--- config.mk ---
export PLATFORM = ihp-sg13g2
export DESIGN_NAME = fifo_rd_streamer
export DESIGN_NICKNAME = d
export VERILOG_FILES = /design/src/rtl/fifo_rd_streamer.sv
export SDC_FILE = /design/constraint.sdc
export NUM_CORES = 1
export LEC_CHECK = 0
export ABC_CLOCK_PERIOD_IN_PS = 1700
export BUFFER_PORTS_ARGS = -buffer_cell sg13g2_buf_2
export CORE_MARGIN = 30
export CORE_UTILIZATION = 60
export CTS_BUF_LIST = sg13g2_buf_4 sg13g2_buf_8 sg13g2_buf_16
export CTS_CLUSTER_SIZE = 4
export DETAILED_ROUTE_END_ITERATION = 8
export GPL_ROUTABILITY_DRIVEN = 0
export GPL_TIMING_DRIVEN = 0
export PLACE_DENSITY = 0.92
export SKIP_CTS_REPAIR_TIMING = 1
export SYNTH_ARGS = -nofsm -noshare
export SYNTH_HDL_FRONTEND = slang
export SYNTH_SLANG_ARGS = --single-unit
--- constraint.sdc ---
create_clock -name i_rclk -period 1.7 [get_ports i_rclk]
set_input_delay 0.34 -clock i_rclk [delete_from_list [all_inputs] [get_ports i_rclk]]
set_output_delay 0.34 -clock i_rclk [all_outputs]
set_load 0.02 [all_outputs]
--- src/rtl/fifo_rd_streamer.sv ---
// Read-side streamer for the async FIFO: polls empty, issues read strobes, and presents words on a valid/ready stream with packet framing.
// Optional parity output o_tpar is enabled by defining FRD_PARITY_EN.
`timescale 1ns/1ps

module fifo_rd_streamer #(
    parameter int FIFO_width = 32,
    parameter int PKT_LEN    = 8,
    parameter int CNT_W      = 16
) (
    input  logic                  i_rclk,
    input  logic                  i_rst,
    input  logic                  i_en,
    input  logic                  i_rempty,
    input  logic [FIFO_width-1:0] i_rdata,
    output logic                  o_rd,
    output logic [FIFO_width-1:0] o_tdata,
    output logic                  o_tvalid,
    input  logic                  i_tready,
    output logic                  o_tlast,
    output logic                  o_busy,
    output logic [CNT_W-1:0]      o_word_cnt
`ifdef FRD_PARITY_EN
    ,
    output logic                  o_tpar
`endif
);

    typedef enum logic [1:0] {
        IDLE  = 2'd0,
        RUN   = 2'd1,
        DRAIN = 2'd2
    } state_t;

    localparam logic [7:0]       LAST_IDX = 8'(PKT_LEN - 1);
    localparam logic [7:0]       IDX_ONE  = 8'd1;
    localparam logic [CNT_W-1:0] CNT_ONE  = CNT_W'(1);

    state_t                  state;
    logic                    in_flight;
    logic                    out_valid;
    logic [FIFO_width-1:0]   out_data;
    logic                    skid_valid;
    logic [FIFO_width-1:0]   skid_data;
    logic [7:0]              pkt_idx;
`ifdef FRD_PARITY_EN
    logic                    out_par;
    logic                    skid_par;
    logic                    in_par;
`endif

    logic       pop;
    logic       push;
    logic [2:0] committed;
    logic       issue;
    logic       drained;

    // in_flight marks the cycle in which i_rdata carries the word requested one cycle earlier;
    // that word lands at this edge, so it counts against the buffer but not as an outstanding read.
    assign pop       = out_valid && i_tready;
    assign push      = in_flight;
    assign committed = 3'(out_valid) + 3'(skid_valid) + 3'(in_flight);
    assign issue     = (state == RUN) && i_en && !i_rempty && !o_rd && ((committed + 3'd1) <= 3'd2);
    assign drained   = !o_rd && !in_flight && !out_valid && !skid_valid;

    assign o_tdata  = out_data;
    assign o_tvalid = out_valid;
    assign o_tlast  = out_valid && (pkt_idx == LAST_IDX);
`ifdef FRD_PARITY_EN
    assign in_par   = ^i_rdata;
    assign o_tpar   = out_par;
`endif

    always_ff @(posedge i_rclk) begin
        if (i_rst) begin
            state      <= IDLE;
            o_rd       <= 1'b0;
            o_busy     <= 1'b0;
            in_flight  <= 1'b0;
            out_valid  <= 1'b0;
            out_data   <= '0;
            skid_valid <= 1'b0;
            skid_data  <= '0;
            pkt_idx    <= '0;
            o_word_cnt <= '0;
`ifdef FRD_PARITY_EN
            out_par    <= 1'b0;
            skid_par   <= 1'b0;
`endif
        end else begin
            o_rd      <= issue;
            in_flight <= o_rd;

            case (state)
                IDLE: begin
                    if (i_en) begin
                        state  <= RUN;
                        o_busy <= 1'b1;
                    end
                end
                RUN: begin
                    if (!i_en) begin
                        state <= DRAIN;
                    end
                end
                DRAIN: begin
                    if (i_en) begin
                        state <= RUN;
                    end else if (drained) begin
                        state  <= IDLE;
                        o_busy <= 1'b0;
                    end
                end
                default: begin
                    state  <= IDLE;
                    o_busy <= 1'b0;
                end
            endcase

            // Two-slot buffer: out_* is the stream head, skid_* holds the word behind it.
            if (pop) begin
                if (skid_valid) begin
                    out_data <= skid_data;
`ifdef FRD_PARITY_EN
                    out_par  <= skid_par;
`endif
                    if (push) begin
                        skid_data <= i_rdata;
`ifdef FRD_PARITY_EN
                        skid_par  <= in_par;
`endif
                    end else begin
                        skid_valid <= 1'b0;
                    end
                end else if (push) begin
                    out_data <= i_rdata;
`ifdef FRD_PARITY_EN
                    out_par  <= in_par;
`endif
                end else begin
                    out_valid <= 1'b0;
                end
            end else if (push) begin
                if (!out_valid) begin
                    out_valid <= 1'b1;
                    out_data  <= i_rdata;
`ifdef FRD_PARITY_EN
                    out_par   <= in_par;
`endif
                end else begin
                    skid_valid <= 1'b1;
                    skid_data  <= i_rdata;
`ifdef FRD_PARITY_EN
                    skid_par   <= in_par;
`endif
                end
            end

            if (pop) begin
                pkt_idx <= (pkt_idx == LAST_IDX) ? 8'd0 : (pkt_idx + IDX_ONE);
                if (o_word_cnt != {CNT_W{1'b1}}) begin
                    o_word_cnt <= o_word_cnt + CNT_ONE;
                end
            end
        end
    end

endmodule

==> results of run 1 <==
## flip-flops by register name, indices dropped and copies added (netlist names)
signal and cells:
in_flight 1, o_busy 1, o_rd 1, o_tdata 32, o_tvalid 1, o_word_cnt 16, pkt_idx 8, skid_data 32
skid_valid 1, state 2
## per-layer routing
metal,global-route usage (%),wire [um],part of all wire (%)
Metal2,21.4,10200,54
Metal3,12.0,7730,41
Metal4,0.113,776,4.2
Metal5,0,11,0.059
## per-stage QoR
step                      cell area [um^2]  hold slack [ps]  utilization [%]
after detailed placement             10200              289             73.4
final                                11000             20.3             78.7
after global placement               10000              275             72.0
after global routing                 11000             7.68             78.7
after floorplan                       9260              266                -
after CTS                            11000             9.88             78.7
## area by class of cell
type                       count  area [um^2]
multi-input combinational    357         3460
tie                           95          689
sequential                    95         4650
inverter                       9         49.0
buffer                        41          405
fill                         590         2970
clock inverter                 1         5.44
timing repair buffer         113          978
clock buffer                  17          740
## worst paths after layout
path,cells after the start,slack (ps),endpoint
hold / removal,2,20,state[1]$_SDFFE_PP0P_
setup / recovery,5,120,o_tlast
hold reg to reg,2,300,skid_data[9]$_SDFFE_PP0P_
setup reg to reg,9,350,skid_data[28]$_SDFFE_PP0P_
## cells in the final DEF (no fill, tap or decap), types with 9 or more instances in the layout
cell,netlist,routed
buf_2,20,107
tiehi,1,95
buf_1,15,41
inv_1,9,10
nor3_1,41,41
o21ai_1,13,13
a21oi_1,50,50
nand3_1,9,9
nand4_1,12,12
nor2_1,81,81
mux2_1,34,34
nand2_1,70,70
dfrbpq_1,95,95
buf_16,0,16
## power by group
group	internal, mW	total (mW)	switching (mW)
registers	3.04	3.04	0.00558
clock network	1.44	2.09	0.654
logic	0.0599	0.157	0.0972
total	4.53	5.29	0.757
## cell families after synthesis
logic type	after synthesis
simple gates	249
flops	95
compound gates	67
buf+inv	50
mux	34
xor+xnor	7
other cells	1
## worst max-delay path: cells and delay by family (launching register included)
kind / cells / cell delay (ps)
and+or+nand+nor: 1 / 150
DFF: 1 / 180
buffers and inverters: 4 / 460
==> metrics.md, run 1 <==
| Metric | Value |
|---|---|
| Total power | `about 5.3 mW` |
| Max_slew headroom | `86.9%` |
| Core Footprint | `~14,000 um^2` |
| Die Y-Extent | `~180 um` |
| Hold_sp | `i_en` |
| Via count | `about 4,100` |
| Routed wire per std cell | `between 20 and 30 um` |
| # DRC | `0` |
| CTS sink count | `95` |
| First-pass GRT wire length | `~29 mm` |
| Status | `complete, but fails checks` |
| Non-Filler Instances | `between 700 and 800` |
| RSZ-0062 raised after global routing | `no` |
| Cell taking the most area after synthesis | `dfrbpq_1` |
| Initial drt markers | `slightly below 300` |
| Tap Count | `0` |
| Synth warnings | `1` |
| Worst-Skew Late Latency | `460 ps` |
| Vias per std cell | `5.70` |
| Initial antenna violation count | `0` |
| Num rows | `31` |
| Library cells used by synthesis | `33` |
| Peak supply drop | `6.44 mV` |
| Max-fanout violation count | `1` |
| Compound-Gate Fraction of Synth Area | `under 10%` |
| Post-synth top flop | `dfrbpq_1` |
| Critical Path End Type | `primary output` |
| CTS tree | `done` |
| CTS Buf Count | `17` |
| Total GRT Usage | `8.10%` |
| Pin count of the biggest net entering global routing | `17` |
| Failing checks | `max-fanout violations` |
| Fin Setup TNS | `0 ps` |
| Data required, critical path | `about 1400 ps` |
| Post-synthesis xor/xnor area fraction | `under 10%` |
| Share of cells above drive strength 1 | `roughly a fifth` |
| Crit-path max FO | `8` |
| Ports | `roughly 90` |
| Slowest cell on crit path | `dfrbpq_1` |
| Mean Syn Cell Area | `between 15 and 20 um^2` |
| Top post-synthesis cells by count | `dfrbpq_1 (95), nor2_1 (81), nand2_1 (70), a21oi_1 (50), nor3_1 (41)` |
| Port Buffer Count | `86` |
| Area share of the largest cell type after synthesis | `a little over half` |
| Die X | `~180 um` |
| Mux share of post-synthesis cell area | `7.19%` |
| CP cell instances | `buf_2 -> buf_2 -> buf_2 -> and4_1 -> buf_2` |
| Hold crit path type | `in -> reg` |
| Clk slew on worst S/H paths | `roughly 40 ps` |
| Sequential fraction of the synthesis area | `approximately 54%` |
| Simple-Gate Fraction of Synth Area | `between 20% and 30%` |
| Worst r2r src | `o_tvalid$_SDFFE_PP0P_` |
| Mapped cell area | `8580 um^2` |
| Vias in the first global route | `around 4,200` |
| CP max stage delay | `about 180 ps` |
| PwrDens | `roughly 480 nW/um^2` |
| Pre-Repair DR Iteration Count | `4` |
| Slew Viols, Final | `0` |
| Largest family of logic cells by synthesized area | `simple AND/OR/NAND/NOR gates` |
| Placed Cells | `710` |
| Fin crit share | `93.2%` |
| Ranking of synthesized cells by area | `dfrbpq_1 (54%), mux2_1 (7.2%), nor2_1 (6.9%)` |
| Die footprint | `32,200 um^2` |
| Fmax | `about 630 MHz` |
| Grt total ovfl | `0` |
| Syn-to-layout area delta | `28.1%` |
| Clk_skew | `around 2.7 ps` |
| Initial Utilization | `between 60% and 70%` |
| Most instantiated library cell after synthesis | `dfrbpq_1` |
| Total Wirelength | `around 19 mm` |
| MaxCap Viol Count | `0` |
| Startpoint Class | `flip-flop` |
| Final Critical Period | `around 1600 ps` |
| Final nets | `766` |
| Post-DP HPWL | `14.8 mm` |
| H-tree Lvls | `4` |
| Cell count after synthesis | `503` |
| Worst-margin pin slew | `roughly 330 ps` |
| Source of the critical timing path | `o_tvalid$_SDFFE_PP0P_` |
| Top cell by count, worst path | `buf_2` |
| Detail Route Antenna Nets | `0` |
| Leakage power | `between 200 and 300 nW` |
| CTS root buf | `buf_4` |
| Worst setup margin | `115 ps` |
| Setup violations, final | `0` |
| Fin. Hold Viols | `0` |
| Setup CP Type | `reg -> out` |
| #FFs+latches synth | `95` |
| Setup slack after placement | `45.0 ps` |
| Max Buffers Root-to-Sink | `2` |
| Critical Path AT | `roughly 1200 ps` |
| # diodes | `0` |
(Power assumes the default switching activity.)
==> inputs of run 2 (changes only) <==
==> constraint.sdc (replaced) <==
create_clock -name i_rclk -period 1.7 [get_ports i_rclk]
set_input_delay 0 -clock i_rclk [delete_from_list [all_inputs] [get_ports i_rclk]]
set_output_delay 0 -clock i_rclk [all_outputs]
set_load 0.02 [all_outputs]
==> metrics.md, run 2 (same netlist as run 1, synthesis figures left out) <==
| Metric | Value |
|---|---|
| Die Y-Extent | `180 um (unchanged)` |
| Placed Area | `10,200 um^2 (unchanged)` |
| Critical Path AT | `1790 ps (was 1240 ps)` |
| Core Footprint | `13,900 um^2 (unchanged)` |
| Startpoint Class | `flip-flop (unchanged)` |
| Setup slack after placement | `320 ps (was 45.0 ps)` |
| Fin area | `11,600 um^2 (was 11,000 um^2)` |
| CP top delay family | `buffers and inverters (unchanged)` |
| PwrDens | `463 nW/um^2 (was 482 nW/um^2)` |
| Via count | `4,549 (was 4,148)` |
| Worst-Skew Late Latency | `460 ps (about the same)` |
| Slowest cell on crit path | `dfrbpq_1 (unchanged)` |
| Die footprint | `32,200 um^2 (unchanged)` |
| Max Buffers Root-to-Sink | `2 (unchanged)` |
| WP buf/inv | `6 (was 4)` |
| Final nets | `802 (was 766)` |
| Port Buffer Count | `86 (unchanged)` |
| Pre-Repair DR Iteration Count | `4 (unchanged)` |
| Setup CP Type | `reg -> reg (was reg -> out)` |
| Detail Route Antenna Nets | `0 (unchanged)` |
| Fillers | `511 (was 590)` |
| Leakage power | `240 nW (was 255 nW)` |
| # diodes | `0 (unchanged)` |
| CTS tree | `done (unchanged)` |
| Flop-to-flop setup slack | `230 ps (was 350 ps)` |
| Register area | `4650 um^2 (unchanged)` |
| Status | `complete, but fails checks (unchanged)` |
| Hold Slack | `50.1 ps (was 20.3 ps)` |
| H-tree Lvls | `4 (unchanged)` |
| Setup violations, final | `0 (unchanged)` |
| Metal3 WL | `8.15 mm (was 7.73 mm)` |
| Commonest non-fill, non-tap cell in the layout | `buf_2 (unchanged)` |
| Hold crit path type | `in -> reg (unchanged)` |
| Tap Count | `0 (unchanged)` |
| CTS Buf Count | `17 (unchanged)` |
| Share of cells above drive strength 1 | `17.7% (was 18.7%)` |
| CP cell instances | `buf_2 -> buf_2 -> buf_1 -> and3_1 -> buf_2 -> buf_2 -> buf_1 -> nand2_1 -> a21oi_1 (was buf_2 -> buf_2 -> buf_2 -> and4_1 -> buf_2)` |
| Grt total ovfl | `0 (unchanged)` |
| Slew Viols, Final | `0 (unchanged)` |
| Initial antenna violation count | `0 (unchanged)` |
| Ports | `89 (unchanged)` |
| Worst-margin pin slew | `328 ps (was 329 ps)` |
| Vias per std cell | `5.95 (was 5.70)` |
| Num rows | `31 (unchanged)` |
| Data required, critical path | `2020 ps (was 1360 ps)` |
| Critical Path End Type | `flip-flop (was primary output)` |
| CTS sink count | `95 (unchanged)` |
| CTS root buf | `buf_4 (unchanged)` |
| First-pass GRT wire length | `29.2 mm (unchanged)` |
| Placed Cells | `710 (unchanged)` |
| Syn-to-layout area delta | `34.9% (was 28.1%)` |
| Top cell by count, worst path | `buf_2 (unchanged)` |
| Vias in the first global route | `4,219 (unchanged)` |
| Worst setup margin | `231 ps (was 115 ps)` |
| Initial drt markers | `322 (was 295)` |
| Total Wirelength | `20.8 mm (was 18.7 mm)` |
| Fin. Hold Viols | `0 (unchanged)` |
| Fmax | `681 MHz (was 631 MHz)` |
| Multi-input logic area | `3460 um^2 (unchanged)` |
| Max_slew headroom | `86.9% (about the same)` |
| Die X | `180 um (unchanged)` |
| MaxCap Viol Count | `0 (unchanged)` |
| Crit-path max FO | `8 (unchanged)` |
| Fin crit share | `86.4% (was 93.2%)` |
| Fin Setup TNS | `0 ps (unchanged)` |
| Max-fanout violation count | `1 (unchanged)` |
| Failing checks | `max-fanout violations (unchanged)` |
| Post-DP HPWL | `14.8 mm (unchanged)` |
| Clk slew on worst S/H paths | `40 ps (about the same)` |
| Clk_skew | `2.99 ps (was 2.67 ps)` |
| Routed wire per std cell | `27.2 um (was 25.7 um)` |
| # DRC | `0 (unchanged)` |
| RSZ-0062 raised after global routing | `no (unchanged)` |
| Metal2 WL | `11.2 mm (was 10.2 mm)` |
| CP max stage delay | `180 ps (about the same)` |
| Total GRT Usage | `8.10% (unchanged)` |
| Metal4 wire length | `1.42 mm (was 776 um)` |
| Initial Utilization | `61.5% (unchanged)` |
| Most frequent cells in the layout | `buf_2 (106), dfrbpq_1 (95), tiehi (95) (was buf_2 (107), dfrbpq_1 (95), tiehi (95))` |
| Final Critical Period | `1470 ps (was 1580 ps)` |
| Non-Filler Instances | `764 (was 728)` |
| Peak supply drop | `7.56 mV (was 6.44 mV)` |
| Pin count of the biggest net entering global routing | `17 (unchanged)` |
[run 2: cell count changes in the layout (fill, tap and decap cells not counted)]
cell           delta
dlygate4sd3_1    +36
buf_2             -1
buf_1             +1
[run 2: path summary, 6_finish.rpt]
check,from,end,depth (start not counted)
worst max-delay path,o_tvalid$_SDFFE_PP0P_,skid_data[21]$_SDFFE_PP0P_,9
worst min-delay path,i_en,state[1]$_SDFFE_PP0P_,3
worst max register to register,o_tvalid$_SDFFE_PP0P_,skid_data[21]$_SDFFE_PP0P_,9
worst min register to register,state[1]$_SDFFE_PP0P_,state[0]$_SDFFE_PP0P_,1
[run 2: final cells by class]
type                            instances  share of cell area (%)
Sequential cell                        95                    40.2
Multi-Input combinational cell        357                    29.9
Timing Repair Buffer                  149                    13.5
Clock buffer                           17                    6.40
Tie cell                               95                    5.96
Buffer                                 41                    3.50
Inverter                                9                   0.423
Clock inverter                          1                  0.0471
[run 2: worst min-delay path, delay by kind of cell]
kind                   cells  cell delay, ps
buffers and inverters      2             440
and+or+nand+nor            1              40
[run 2: power breakdown]
group	switching [mW]	internal, mW	total [mW]
combinational	0.112	0.104	0.216
sequential	0.00594	3.04	3.04
clock	0.665	1.44	2.10
[run 2: stage by stage]
stage	utilization [%]	power (mW)
after floorplan	-	3.16
after global placement	72.0	3.21
after detailed placement	73.4	3.23
after CTS	78.7	5.31
after global routing	82.9	5.49
final	82.9	5.36
[run 2: per-layer routing]
| metal | vias up | global-route usage, % | share of wire [%] |
|---|---|---|---|
| Metal4 | 0 | 0.113 | 6.8 |
| Metal2 | 2100 | 21.4 | 54 |
| Metal1 | 2213 | - | - |
| Metal5 | - | 0 | 0 |
| Metal3 | 236 | 12.0 | 39 |
==> inputs of run 3 (changes only) <==
--- a/config.mk
+++ b/config.mk
@@ -5,6 +5,7 @@
 export SDC_FILE = /design/constraint.sdc
 export NUM_CORES = 1
 export LEC_CHECK = 0
+export ABC_AREA = 1
 export ABC_CLOCK_PERIOD_IN_PS = 1700
 export BUFFER_PORTS_ARGS = -buffer_cell sg13g2_buf_2
 export CORE_MARGIN = 30
==> metrics.md, run 3 <==
| Metric | Value |
|---|---|
| Sequential fraction of the synthesis area | `56.2% (was 54.3%)` |
| Cell count after synthesis | `517 (was 503)` |
| Clk_skew | `7.17 ps (was 2.99 ps)` |
| Ports | `89 (unchanged)` |
| Via count | `5,421 (was 4,549)` |
| Placed Cells | `731 (was 710)` |
| CP cell instances | `nand2_2 -> nor3_2 -> nand4_1 -> buf_2 -> nor3_2 -> nand4_1 -> buf_2 -> nor3_2 -> nand3_1 -> buf_4 -> buf_8 -> buf_1 -> nand3_1 -> nand2_1 -> nor2_1 (was buf_2 -> buf_2 -> buf_1 -> and3_1 -> buf_2 -> buf_2 -> buf_1 -> nand2_1 -> a21oi_1)` |
| Mapped cell area | `8290 um^2 (was 8580 um^2)` |
| CTS sink count | `95 (unchanged)` |
| Largest family of logic cells by synthesized area | `compound AO/OA/AOI/OAI gates (was simple AND/OR/NAND/NOR gates)` |
| Post-DP HPWL | `15.1 mm (was 14.8 mm)` |
| Setup violations, final | `14 (was 0)` |
| GR Util Metal2 | `24.8% (was 21.4%)` |
| PwrDens | `465 nW/um^2 (was 463 nW/um^2)` |
| Fin. Hold Viols | `0 (unchanged)` |
| Vias in the first global route | `4,519 (was 4,219)` |
| Hold_sp | `i_en (unchanged)` |
| Flop-to-flop setup slack | `-210 ps (was 230 ps)` |
| Worst hold path cell count | `4 (was 3)` |
| H-tree Lvls | `4 (unchanged)` |
| Crit-path max FO | `6 (was 8)` |
| Pin count of the biggest net entering global routing | `17 (unchanged)` |
| RSZ-0062 raised after global routing | `yes (was no)` |
| Initial antenna violation count | `0 (unchanged)` |
| Failing checks | `max-fanout violations, negative setup slack (was max-fanout violations)` |
| Detail Route Antenna Nets | `0 (unchanged)` |
| Synth warnings | `1 (unchanged)` |
| CTS Buf Count | `17 (unchanged)` |
| CTS tree | `done (unchanged)` |
| Worst-margin pin slew | `335 ps (was 328 ps)` |
| Slowest cell on crit path | `dfrbpq_2 (was dfrbpq_1)` |
| Worst-Skew Late Latency | `470 ps (was 460 ps)` |
| Gr busiest metal | `Metal2 (unchanged)` |
| Final Critical Period | `1910 ps (was 1470 ps)` |
| GRT Metal4 Usage | `0.370% (was 0.113%)` |
| CTS root buf | `buf_4 (unchanged)` |
| Metal3 usage in global routing | `12.4% (was 12.0%)` |
| Top cell by count, worst path | `nor3_2 (was buf_2)` |
| Post-synthesis xor/xnor area fraction | `1.93% (was 1.18%)` |
| Hold crit path type | `in -> reg (unchanged)` |
| Initial drt markers | `527 (was 322)` |
| Vias per std cell | `6.59 (was 5.95)` |
| Fmax | `523 MHz (was 681 MHz)` |
| Startpoint Class | `flip-flop (unchanged)` |
| Mean Syn Cell Area | `16.0 um^2 (was 17.1 um^2)` |
| Simple-Gate Fraction of Synth Area | `14.5% (was 24.7%)` |
| Setup CP Type | `reg -> reg (unchanged)` |
| Initial Utilization | `60.4% (was 61.5%)` |
| Data required, critical path | `2030 ps (was 2020 ps)` |
| #FFs+latches synth | `95 (unchanged)` |
| Clk slew on worst S/H paths | `40 ps (about the same)` |
| R2R cell count | `15 (was 9)` |
| Critical Path End Type | `flip-flop (unchanged)` |
| Non-Filler Instances | `822 (was 764)` |
| Die Y-Extent | `178 um (was 180 um)` |
| Compound-Gate Fraction of Synth Area | `18.3% (was 7.28%)` |
| Critical Path AT | `2240 ps (was 1790 ps)` |
| Area share of the largest cell type after synthesis | `56.2% (was 54.3%)` |
| Leakage power | `237 nW (was 240 nW)` |
| RR Endpoint | `o_word_cnt[6]$_SDFFE_PP0P_ (was skid_data[21]$_SDFFE_PP0P_)` |
| Status | `complete, but fails checks (unchanged)` |
| Share of cells above drive strength 1 | `17.6% (was 17.7%)` |
| Pre-Repair DR Iteration Count | `5 (was 4)` |
| Total Wirelength | `25.8 mm (was 20.8 mm)` |
| Fin crit share | `112% (was 86.4%)` |
| Grt total ovfl | `0 (unchanged)` |
| Cell taking the most area after synthesis | `dfrbpq_1 (unchanged)` |
| Most frequent cells in the layout | `inv_1 (98), buf_2 (98), tiehi (95) (was buf_2 (106), dfrbpq_1 (95), tiehi (95))` |
| Die X | `178 um (was 180 um)` |
| Top post-synthesis cells by count | `dfrbpq_1 (95), inv_1 (84), a21oi_1 (78), nand2_1 (59), o21ai_1 (38) (was dfrbpq_1 (95), nor2_1 (81), nand2_1 (70), a21oi_1 (50), nor3_1 (41))` |
| Max Buffers Root-to-Sink | `2 (unchanged)` |
| Post-synth top flop | `dfrbpq_1 (unchanged)` |
| Mux share of post-synthesis cell area | `0% (was 7.19%)` |
| Max-fanout violation count | `1 (unchanged)` |
| Total GRT Usage | `9.05% (was 8.10%)` |
| Final nets | `846 (was 802)` |
| Syn-to-layout area delta | `41.5% (was 34.9%)` |
| CP max stage delay | `200 ps (was 180 ps)` |
| Worst r2r src | `o_word_cnt[0]$_SDFFE_PP0P_ (was o_tvalid$_SDFFE_PP0P_)` |
| Slew Viols, Final | `0 (unchanged)` |
| Tap Count | `0 (unchanged)` |
| Num rows | `31 (unchanged)` |
| # DRC | `0 (unchanged)` |
| Library cells used by synthesis | `24 (was 33)` |
| Most instantiated library cell after synthesis | `dfrbpq_1 (unchanged)` |
| Peak supply drop | `12.1 mV (was 7.56 mV)` |
| # diodes | `0 (unchanged)` |
| Max_slew headroom | `86.6% (was 86.9%)` |
| Ranking of synthesized cells by area | `dfrbpq_1 (56%), a21oi_1 (8.5%), a221oi_1 (5.6%) (was dfrbpq_1 (54%), mux2_1 (7.2%), nor2_1 (6.9%))` |
| Core Footprint | `13,700 um^2 (was 13,900 um^2)` |
| Port Buffer Count | `87 (was 86)` |
| First-pass GRT wire length | `31.8 mm (was 29.2 mm)` |
| WHS Endpoint | `state[0]$_SDFFE_PP0P_ (was state[1]$_SDFFE_PP0P_)` |
| Worst setup margin | `-210 ps (was 231 ps)` |
| Total power | `5.45 mW (was 5.36 mW)` |
| Routed wire per std cell | `31.4 um (was 27.2 um)` |
| Die footprint | `31,500 um^2 (was 32,200 um^2)` |
| MaxCap Viol Count | `0 (unchanged)` |
run 3: cell count changes after synthesis, sizes merged, moves of 5 or more:
cell and delta:
inv +76, nor2 -46, mux2 -34, a221oi +30, a21oi +28, nor3 -28
o21ai +25, nand2 -10, nand4 -10, xnor2 +10, nand3 +9, buf -7
xor2 -6, and4 -5
run 3: layer usage:
| metal | wire length [um] | vias up | part of all wire, % |
|---|---|---|---|
| Metal1 | - | 2305 | - |
| Metal4 | 3540 | 6 | 14 |
| Metal2 | 12500 | 2570 | 48 |
| Metal5 | 16 | - | 0.062 |
| Metal3 | 9750 | 540 | 38 |
run 3: layout make-up:
cell class,count,area (um^2)
sequential,95,4660
multi-input combinational,302,2900
fill,382,2000
timing repair buffer,179,1900
clock buffer,17,740
tie,95,689
inverter,85,477
buffer,34,274
clock inverter,15,81.6
run 3: cell families after synthesis:
logic type,Yosys count
AOI/OAI and AO/OA,148
and+or+nand+nor,143
buffers and inverters,119
DFF,95
xor gates and xnor gates,11
other,1
run 3: power breakdown:
| group | switching, mW | internal (mW) | total (mW) |
|---|---|---|---|
| logic | 0.110 | 0.0858 | 0.196 |
| clock network | 0.757 | 1.47 | 2.22 |
| registers | 0.00271 | 3.02 | 3.03 |
| total | 0.869 | 4.58 | 5.45 |
run 3: stage by stage:
step	setup TNS, ps	area (um^2)	util [%]	hold WS (ps)	setup WS (ps)
finish	-2320	11700	85.4	107	-210
global route	-3830	11700	85.4	101	-310
CTS	-6350	10800	78.9	-355	-499
detailed placement	-5850	10000	72.9	129	-470
global placement	-2200	9770	71.2	126	-163
floorplan	0	8980	-	58.7	3.14
run 3: worst max path at each step:
stage / depth (start not counted) / slack [ps] / to / startpoint
detailed placement: 13 / -470 / o_word_cnt[0]$_SDFFE_PP0P_ / o_word_cnt[0]$_SDFFE_PP0P_
floorplan: 12 / 3 / o_word_cnt[9]$_SDFFE_PP0P_ / o_word_cnt[0]$_SDFFE_PP0P_
finish: 15 / -210 / o_word_cnt[6]$_SDFFE_PP0P_ / o_word_cnt[0]$_SDFFE_PP0P_
global placement: 12 / -160 / o_word_cnt[0]$_SDFFE_PP0P_ / o_word_cnt[0]$_SDFFE_PP0P_
CTS: 13 / -500 / o_word_cnt[0]$_SDFFE_PP0P_ / o_word_cnt[0]$_SDFFE_PP0P_
global route: 15 / -310 / o_word_cnt[9]$_SDFFE_PP0P_ / o_word_cnt[0]$_SDFFE_PP0P_
run 3: worst max-delay path, delay by kind of cell (launching register included):
kind | cells | cell delay, ps
buffers and inverters | 5 | 530
and+or+nand+nor | 10 | 1070
DFF | 1 | 200
